<file path="src/rtl/single_pulse_checker_sat_counter.sv">
// Up-counter with synchronous clear that sticks at all-ones instead of wrapping.
module sat_counter #(
  parameter int W = 8
) (
  input  logic         clk,
  input  logic         clr_i,
  input  logic         inc_i,
  output logic [W-1:0] cnt_o
);

  logic [W-1:0] cnt_q, cnt_d;

  always_comb begin
    cnt_d = cnt_q;
    if (clr_i)
      cnt_d = '0;
    else if (inc_i && (cnt_q != {W{1'b1}}))
      cnt_d = cnt_q + W'(1);
  end

  always_ff @(posedge clk) begin
    cnt_q <= cnt_d;
  end

  assign cnt_o = cnt_q;

endmodule

</file>
<file path="config.mk">
export PLATFORM = asap7
export DESIGN_NAME = sat_counter
export DESIGN_NICKNAME = d
export VERILOG_FILES = /design/src/rtl/single_pulse_checker_sat_counter.sv
export SDC_FILE = /design/constraint.sdc
export NUM_CORES = 1
export LEC_CHECK = 0
export BUFFER_PORTS_ARGS = -buffer_cell BUFx2_ASAP7_75t_R
export CAP_MARGIN = 20
export CORE_AREA = 1 1 5.1 5.3
export CORNER = BC
export CTS_CLUSTER_SIZE = 24
export DETAILED_ROUTE_END_ITERATION = 6
export DIE_AREA = 0 0 6.1 6.3
export RECOVER_POWER = 50
export SETUP_SLACK_MARGIN = 20.0
export SLEW_MARGIN = 20
export SYNTH_ARGS = -nofsm -noshare
export SYNTH_HDL_FRONTEND = slang
export SYNTH_SLANG_ARGS = --single-unit
</file>
<file path="constraint.sdc">
# times in ps, capacitances in fF
create_clock -name clk -period 180 [get_ports clk]
set_input_delay 18 -clock clk [delete_from_list [all_inputs] [get_ports clk]]
set_output_delay 18 -clock clk [all_outputs]
set_load 1 [all_outputs]
</file>
## Word level (Yosys, flattened, before mapping)

Index checks and enable logic that the tools add are counted.

- $add $sub $neg: 1
- Equality and inequality tests: 1
- Reductions and logical operators: 1

Operators by type and width:

| cell | number |
|---|---|
| 8-bit by 1-bit adder with 8-bit output (second input constant) | 1 |
| 8-bit inequality test (second input constant) | 1 |
| 1-bit logical AND | 1 |

- Flip-flop bits (word level): 8
- Output and inout bits: 8
- Logic and storage cells: 4

## Depth between registers and ports, before layout

Gate-level depths: netlist of run 1.

- Word-level depth: 2
- Mapped depth: 5

## Worst setup path before layout of run 1

Ideal clock, no wire load.

- Path kind: reg2reg
- From: register cnt_q[3], in the netlist cnt_o[3]
- To: register cnt_q[6], in the netlist cnt_o[6]
- Arrival time: 153.1 ps
- Slack: 16.8 ps
- Cell stages (with the launch flop): 5
- Clock period less this slack: 163.2 ps
- Path through: DFFHQNx1 OR3x1 OR4x1 OR3x1 OA211x2

- Word-level cells in the longest chain between the ends: 2

RTL lines:

| element | line | text |
|---|---|---|
| start, declared | 11 | `logic [W-1:0] cnt_q, cnt_d;` |
| start signal, assigned | 22 | `cnt_q <= cnt_d;` |
| parallel branches: the longest is 2 deep, another holds 8-bit by 1-bit adder with 8-bit output | n/a |  |

Several ways; the timed one is not identified.
A chain may end at the register's enable or synchronous reset.

## Final worst setup path of run 1

- From: register cnt_q[4], in the netlist cnt_o[4]
- To: register cnt_q[6], in the netlist cnt_o[6]

The elaborated chain is that of the path after synthesis.

==> flow_metrics.tcl, run 1 <==
set metrics [dict create \
    post-cts-setup-buffers 0 \
    cts_max_level 1 \
    syn_inst 45 \
    max_stage_delay_ps 46 \
    netlist-cell-type-count 17 \
    path_class "reg -> reg" \
    ys_seq_area_share_pct 41.7 \
    cts-buffers-inserted 3 \
    final_hold_viol_count 0 \
    grt_max_degree 6 \
    critical_path_required_ps 205 \
    crit_path_frequent_cell "OR3x1" \
    grt.total_usage_pct 3.68 \
    power_density_nw_per_um2 17500 \
    p_int_mw 0.104 \
    drcViolationCount 0 \
    fp.dieH_um 6.30 \
    synth_warnings 1 \
    finalWeightedCongestion 0.468 \
    routed_wl_um 102 \
    hpwl_um 81.2 \
    cts_hold_buf 0 \
    num_vias 437 \
    tightest_slew_ps 31.6 \
    detail_route.wl_per_cell_um 1.11 \
    clk_pin_slew_worst_paths_ps 13 \
    ctsLongestPathBuffers 2 \
    cts.repair.resized 0 \
    grt-ovfl-total 0 \
    rsz0062_at_grt "no" \
    core-area_um2 16.4 \
    power_frac_clock_pct 39.5 \
    fmax_mhz 6410 \
    cts-root-buf "BUFx2" \
    crit_path_cell_trace "OR3x1 -> OR4x1 -> OR3x1 -> OA211x2" \
    crit_family "simple AND/OR/NAND/NOR gates" \
    drtPass1Iterations 2 \
    port_buffers 10 \
    crit_path_end_kind "register" \
    swShare_pct 23.6 \
    largest_reg_flops 8 \
    path_max_fanout 4 \
    vdd_drop_max_mv 2.70 \
    maxCapViolCount 0 \
    reg2reg_depth 4 \
    via_per_inst 4.75 \
    clock_latency_ps 28 \
    fillers 86 \
    grt_pass1_vias 412 \
    period_share_pct 86.7 \
    n_antenna_cell 0 \
    cts_sinks 8 \
    synthesis.area_um2 5.60 \
    ff2ff_setup_slack_ps 24 \
    final-setup-viol-count 0 \
    cp_slowest_cell "DFFHQNx1" \
    cp.depth 4 \
    status "completed" \
    r2r-end "cnt_o[6]" \
    drive_above_1_share_pct 41.9 \
    seq_power_share_pct 52.0 \
    hp-start "clr_i" \
    grt_pass1_wl_um 172 \
    syn_avg_cell_area_um2 0.124 \
    max_slew_margin_pct 90.1 \
    rows 15 \
    area_growth_syn_to_layout_pct 38.5 \
    fp.dieW_um 6.10 \
    arrival_ps 181 \
    syn_nets 48 \
    slew_violations 0 \
    hp-class "in -> reg" \
    setup_slack_ps 23.9 \
    startpoint "cnt_o[4]" \
    io_pins 11 \
    r2r-start "cnt_o[4]" \
    crit_path_start_kind "register" \
    post-place-ws_ps 20.2 \
    fp.dieArea_um2 38.4 \
    period_needed_ps 156 \
    ys_ff_latch 8 \
    setup.worst_path.end "cnt_o[6]" \
    p_switching_mw 0.0320 \
    cellLeakagePower_nw 4.52 \
    path_buf_inv 0 \
    finClkSkew_ps 2.29 \
    layout.nets 66 \
    detail-route-antenna-nets 0 \
    drt-initial-drc-count 4 \
    setup_tns_ps 0 \
    power_frac_comb_pct 8.6 \
    tritoncts "built" \
    start_util_pct 34.1 \
]
[worst min path at each step]
stage	endpoint	slack (ps)	depth (start not counted)
after global routing	cnt_o[5]	0.8	2
after floorplan	cnt_o[7]	13	1
after detailed placement	cnt_o[7]	32	2
after global placement	cnt_o[7]	32	2
after CTS	cnt_o[5]	1	2
final	cnt_o[5]	1	2
[metrics by stage]
stage / power (mW) / utilization [%] / hold WS [ps] / instance area, µm² / std cells
3_3_place_gp: 0.0844 / 45.7 / 31.7 / 7.49 / 88
3_5_place_dp: 0.0843 / 45.7 / 31.7 / 7.49 / 88
2_1_floorplan: 0.0791 / - / 12.7 / 5.61 / 45
5_1_grt: 0.140 / 47.3 / 0.843 / 7.76 / 92
6_report: 0.136 / 47.3 / 1.40 / 7.76 / 92
4_1_cts: 0.136 / 47.5 / 1.25 / 7.79 / 92
[power by group through the flow]
stage	sequential [mW]	combinational, mW	clock, mW
after floorplan	0.0721	0.00700	0
after global placement	0.0727	0.0117	0
after detailed placement	0.0726	0.0117	0
after CTS	0.0706	0.0117	0.0541
after global routing	0.0706	0.0123	0.0571
final	0.0706	0.0116	0.0536
[per-layer routing]
layer | routed length, µm | track usage [%]
M2 | 44 | 7.69
M3 | 44 | 6.18
M4 | 10 | 2.06
M5 | 3 | 2.39
M6 | 0 | 0
M7 | 0 | 0
[synth_stat cells]
cell	count	area (µm²)
AND2x2	2	0.175
AND3x1	2	0.175
AND4x1	1	0.102
AO21x1	2	0.175
AOI211x1	2	0.350
AOI21x1	1	0.117
BUFx2	1	0.0729
DFFHQNx1	8	2.33
INVx1	10	0.437
NAND2x1	1	0.0875
NOR2x1	4	0.350
OA211x2	3	0.350
OAI21x1	1	0.117
OR3x1	2	0.175
OR4x1	3	0.306
OR4x2	1	0.117
XNOR2x2	1	0.160
[placed cells by master, fill, tap and decap left out]
cell type	Yosys	layout
NOR2x1	4	4
INVx1	10	10
AOI21x1	1	1
NAND2x1	1	1
AND3x1	2	2
OR3x1	2	2
OA211x2	3	3
OAI21x1	1	1
DFFHQNx1	8	7
AOI211x1	2	2
XNOR2x2	1	1
BUFx3	0	2
AND2x2	2	2
BUFx2	1	16
OR4x2	1	1
DFFHQNx2	0	1
AO21x1	2	2
AND4x1	1	1
OR4x1	3	3
[layout make-up]
class                   instances  area, µm²  share of cell area, %
clock buffers                   4      0.292                   3.76
repair buffers                 14       1.05                   13.5
inverters                      10      0.437                   5.64
flip-flops and latches          8       2.35                   30.3
well taps                      30      0.875                   11.3
multi-input cells              26       2.76                   35.5
[logic make-up (layout without fill, tap and decap cells)]
logic type | Yosys count | after routing | synth area share, %
AND/OR/NAND/NOR | 16 | 16 | 26.6
buffers and inverters | 11 | 28 | 9.11
AO/OA/AOI/OAI | 9 | 9 | 19.8
flip-flops | 8 | 8 | 41.7
XOR/XNOR | 1 | 1 | 2.86
No activity file was read; power rests on OpenSTA's default activity.
==> inputs of run 2 (changes only) <==
- ABC_AREA: unset -> 1
- CORE_AREA: 1 1 5.1 5.3 -> 1 1 5.2 5.4
- CTS_CLUSTER_SIZE: 24 -> unset
- DIE_AREA: 0 0 6.1 6.3 -> 0 0 6.2 6.4
- PLACE_DENSITY: unset -> 0.66
==> run 2 against run 1 <==
Net effect:
- critical path depth increased by 2
- non-clock buffer count decreased by 3
- final cell count increased by 16%
- sequential share of layout area decreased by 5.1 points
- via count increased by 15%
- die area increased by 3.3%
- synthesized cell count increased by 36%
- sequential cell count unchanged
- register-to-register slack about the same
- setup slack got worse by 1.1 ps
==> flow_metrics.tcl, run 2 <==
set metrics [dict create \
    syn_nets 64 \
    report.power.total_mw 0.132 \
    crit_path_frequent_cell "OAI21x1" \
    synth_fa_ha_area_share_pct 0 \
    largest_reg_flops 8 \
    fillers 104 \
    final_cell_mix "BUFx2, INVx1, NAND2x1, DFFHQNx1, NOR2x1" \
    async_flop_share_pct 0 \
    multi_input_comb_area_um2 4.40 \
    clock_latency_ps 28 \
    path_class "reg -> reg" \
    crit_family "flip-flops" \
    core-area_um2 18.0 \
    vdd_drop_max_mv 4.02 \
    cts-root-buf "BUFx2" \
    m2_usage_pct 9.19 \
    rows 16 \
    fmax_mhz 6360 \
    finClkSkew_ps 1.66 \
    final_hold_viol_count 0 \
    post-place-ws_ps 19.9 \
    power_density_nw_per_um2 14200 \
    crit_path_start_kind "register" \
    finalWeightedCongestion 0.485 \
    arrival_ps 176 \
    maxCapViolCount 0 \
    ctsLongestPathBuffers 2 \
    fp.dieH_um 6.40 \
    hp-class "in -> reg" \
    drive_above_1_share_pct 34.7 \
    detail_route.wl_per_cell_um 1.10 \
    swShare_pct 26.5 \
    mostFrequentLayoutCell "BUFx2" \
    cts_sinks 8 \
    seq_area_um2 2.33 \
    cts_max_level 1 \
    port_buffers 10 \
    drcViolationCount 0 \
    busiest_layer "M2" \
    grt-ovfl-total 0 \
    max_slew_margin_pct 80.9 \
    setup_tns_ps 0 \
    grt.total_usage_pct 4.39 \
    drt-initial-drc-count 2 \
    crit_path_end_kind "register" \
    via_per_inst 4.68 \
    ys_ff_latch 8 \
    detail-route-antenna-nets 0 \
    layout.nets 80 \
    tightest_slew_ps 61.0 \
    yosysMostFrequentCell "INVx1" \
    synth_compound_area_share_pct 20.7 \
    fp.dieW_um 6.20 \
    synth_warnings 1 \
    yosys.area_share.simple_pct 37.5 \
    yosys.area_share.xor_xnor_pct 2.17 \
    hpwl_um 101 \
    ys_seq_area_share_pct 31.6 \
    p_switching_mw 0.0351 \
    rsz0062_at_grt "no" \
    grt_use_m4_pct 1.59 \
    io_pins 11 \
    drtPass1Iterations 2 \
    synthFlopType "DFFHQNx1" \
    cp_slowest_cell "DFFHQNx1" \
    crit_path_cell_trace "NOR2x2 -> NAND2x1 -> OAI21x1 -> INVx3 -> OAI21x1 -> AOI21x1" \
    syn_inst 61 \
    slew_violations 0 \
    use_m3_pct 7.87 \
    path_max_fanout 7 \
    num_vias 501 \
    p_int_mw 0.0972 \
    status "completed" \
    synth_top_area_cell "DFFHQNx1" \
    power_frac_clock_pct 34.4 \
    period_needed_ps 157 \
    seq_power_share_pct 52.8 \
    grt_pass1_vias 504 \
    grt_max_degree 8 \
    dp_cells 104 \
    routed_wl_um 118 \
    period_share_pct 87.3 \
    grt_pass1_wl_um 206 \
    cts-buffers-inserted 3 \
    synth_common_cells "INVx1, DFFHQNx1, NAND2x1, NOR2x2, NOR2x1" \
    cellLeakagePower_nw 4.99 \
    syn_avg_cell_area_um2 0.121 \
    critical_path_required_ps 199 \
    path_buf_inv 1 \
    layoutNonFillerInstCount 107 \
    area_growth_syn_to_layout_pct 25.6 \
    netlist-cell-type-count 17 \
    synthesis.area_um2 7.39 \
    synth_comb_area_leader "simple AND/OR/NAND/NOR gates" \
    fp.dieArea_um2 39.7 \
    tritoncts "built" \
    start_util_pct 41.2 \
    clk_pin_slew_worst_paths_ps 12 \
    n_antenna_cell 0 \
    synth_area_leaders "DFFHQNx1, NOR2x2, NAND2x1" \
    max_stage_delay_ps 53 \
    synth_top_area_share_pct 31.6 \
    final-setup-viol-count 0 \
    setup_slack_ps 22.8 \
    power_frac_comb_pct 12.8 \
]
[run 2: worst paths after layout]
check / from / end / slack, ps / cells past startpoint
hold / removal: clr_i / cnt_o[4] / 1 / 2
setup reg to reg: cnt_o[4] / cnt_o[5] / 23 / 6
setup / recovery: cnt_o[4] / cnt_o[5] / 23 / 6
hold reg to reg: cnt_o[1] / cnt_o[1] / 52 / 3
[run 2: layout make-up]
cell class | instances | area share [%]
Tap cell | 32 | 10.0
Inverter | 13 | 6.44
Clock buffer | 3 | 2.35
Multi-Input combinational cell | 40 | 47.4
Timing Repair Buffer | 11 | 8.63
Sequential cell | 8 | 25.1
[run 2: metrics by stage]
stage / cell area [µm²] / util (%) / hold slack [ps]
after floorplan: 7.39 / - / 12.7
after global placement: 9.14 / 50.9 / 30.9
after detailed placement: 9.14 / 50.9 / 31.0
after CTS: 9.36 / 52.1 / 0.381
after global routing: 9.29 / 51.7 / 0.555
final: 9.29 / 51.7 / 1.07
[run 2: routing by layer]
| layer | routed length, µm | share of wire [%] | up-vias |
|---|---|---|---|
| M2 | 47 | 40 | 254 |
| M3 | 56 | 47 | 20 |
| M6 | 0 | 0 | 0 |
| M1 | - | - | 217 |
| M7 | 0 | 0 | - |
| M4 | 6 | 5.1 | 10 |
| M5 | 7 | 5.9 | 0 |
[run 2: timing repair]
action / in CTS / in global routing
endpoints found under the setup margin: 0 / 4
hold endpoints to repair: 0 / 0
setup buffers: 0 / 0
gates resized for setup: 0 / 1
hold buffers: 0 / 0
[run 2: cells by family (layout without fill, tap and decap cells)]
logic type      after synthesis  in the layout
xor+xnor                      1              1
buf+inv                      13             27
compound gates               13             13
simple gates                 26             26
flops                         8              8
[run 2: power by group through the flow]
stage	sequential, mW	combinational (mW)	clock [mW]
floorplan	0.0730	0.0112	0
global placement	0.0724	0.0173	0
detailed placement	0.0724	0.0174	0
CTS	0.0704	0.0174	0.0465
global route	0.0699	0.0177	0.0489
finish	0.0699	0.0169	0.0455
==> inputs of run 3 (changes only) <==
- CELL_PAD_IN_SITES_DETAIL_PLACEMENT: unset -> 1
- CELL_PAD_IN_SITES_GLOBAL_PLACEMENT: unset -> 2
- CORE_AREA: 1 1 5.2 5.4 -> 1 1 5.9 6.1
- DIE_AREA: 0 0 6.2 6.4 -> 0 0 6.9 7.1
- PLACE_DENSITY: 0.66 -> unset
- PLACE_DENSITY_LB_ADDON: unset -> 0.1
==> run 3 against run 2 <==
Net effect:
- total power increased by 0.59%
- register-to-register slack improved by 3 ps
- combinational power about the same
- critical endpoint unchanged
==> flow_metrics.tcl, run 3 (synthesis results as in run 2) <==
set metrics [dict create \
    ctsLongestPathBuffers 2 \
    num_vias 502 \
    tritoncts "built" \
    hold_end "cnt_o[5]" \
    period_share_pct 85.8 \
    fp.dieH_um 7.10 \
    status "completed" \
    drtPass1Iterations 2 \
    tightest_slew_ps 61.1 \
    fp.dieW_um 6.90 \
    io_pins 11 \
    grt_max_degree 8 \
    rsz0062_at_grt "no" \
    start_util_pct 31.3 \
    path_class "reg -> reg" \
    detail-route-antenna-nets 0 \
    crit_path_end_kind "register" \
    ff2ff_setup_slack_ps 26 \
    fmax_mhz 6480 \
    slew_violations 0 \
    finClkSkew_ps 1.49 \
    r2r-end "cnt_o[5]" \
    power_density_nw_per_um2 14000 \
    cellLeakagePower_nw 5.14 \
    worstHoldPathCells 2 \
    area_growth_syn_to_layout_pct 28.4 \
    grt.total_usage_pct 3.58 \
    post-cts-setup-buffers 0 \
    grt_pass1_vias 519 \
    setup_tns_ps 0 \
    cts.repair.resized 0 \
    clock_latency_ps 28 \
    cts_max_level 1 \
    grt-ovfl-total 0 \
    cts_sinks 8 \
    via_per_inst 4.48 \
    max_slew_margin_pct 80.9 \
    mostFrequentLayoutCell "BUFx2" \
    core-area_um2 23.6 \
    vdd_drop_max_mv 3.88 \
    drcViolationCount 0 \
    hp-class "in -> reg" \
    detail_route.wl_per_cell_um 1.14 \
    fillers 159 \
    period_needed_ps 154 \
    layoutNonFillerInstCount 112 \
    dp_cells 109 \
    cts-root-buf "BUFx2" \
    r2r-start "cnt_o[0]" \
    routed_wl_um 128 \
    largest_reg_flops 8 \
    rows 18 \
    fp.dieArea_um2 49.0 \
    port_buffers 10 \
    final-setup-viol-count 0 \
    final_hold_viol_count 0 \
    maxCapViolCount 0 \
    final_cell_mix "BUFx2, INVx1, NAND2x1, DFFHQNx1, NOR2x1" \
    hp-start "clr_i" \
    critical_path_required_ps 200 \
    cts_hold_buf 0 \
    wl_m3_um 56 \
    n_antenna_cell 0 \
    grt_pass1_wl_um 213 \
    hpwl_um 110 \
    route.m4.wl_um 7 \
    reg2reg_depth 6 \
    cts-buffers-inserted 3 \
    arrival_ps 174 \
    crit_path_start_kind "register" \
    drive_above_1_share_pct 35.5 \
    path_max_fanout 7 \
    m2_length_um 57 \
    whs_ps 0.331 \
    finalWeightedCongestion 0.479 \
    post-route-util_pct 40.2 \
    clk_pin_slew_worst_paths_ps 12 \
    layout.nets 81 \
    drt-initial-drc-count 4 \
]
[run 3: power by group]
part	switching [mW]	internal, mW
clock network	0.0239	0.0224
logic	0.0109	0.00598
registers	0.00101	0.0688
[run 3: cell type report]
type	instances	area (µm²)	area share (%)
flip-flops and latches	8	2.33	24.6
well taps	36	1.05	11.1
multi-input cells	40	4.40	46.4
inverters	13	0.598	6.30
repair buffers	12	0.889	9.37
clock buffers	3	0.219	2.30
[run 3: critical path, cell delays in order, from the launching register on]
cell      delay, ps
DFFHQNx1         40
NOR2x1           24
NAND2x2          19
OAI21x1          26
INVx3            15
OAI21x1          11
AOI21x1           9
[run 3: worst max path at each step]
stage,endpoint,slack (ps),cells after the start,start
after floorplan,cnt_o[1],21,6,cnt_o[0]
after global placement,cnt_o[1],25,6,cnt_o[5]
after detailed placement,cnt_o[1],23,6,cnt_o[5]
after CTS,cnt_o[5],27,6,cnt_o[5]
after global routing,cnt_o[5],17,6,cnt_o[0]
final,cnt_o[5],26,6,cnt_o[0]
[run 3: per-stage QoR]
step	power, mW	area [µm²]	worst slack [ps]
after floorplan	0.0842	7.39	21.4
after global placement	0.0900	9.35	25.4
after detailed placement	0.0900	9.35	22.6
after CTS	0.135	9.56	26.9
after global routing	0.138	9.49	17.1
final	0.133	9.49	25.6
[run 3: metal layers]
metal / track usage [%] / share of wire, %
M7: 0 / 0
M6: 0 / 0
M5: 2.28 / 4.7
M4: 1.92 / 5.5
M3: 6.19 / 44
M2: 7.42 / 45
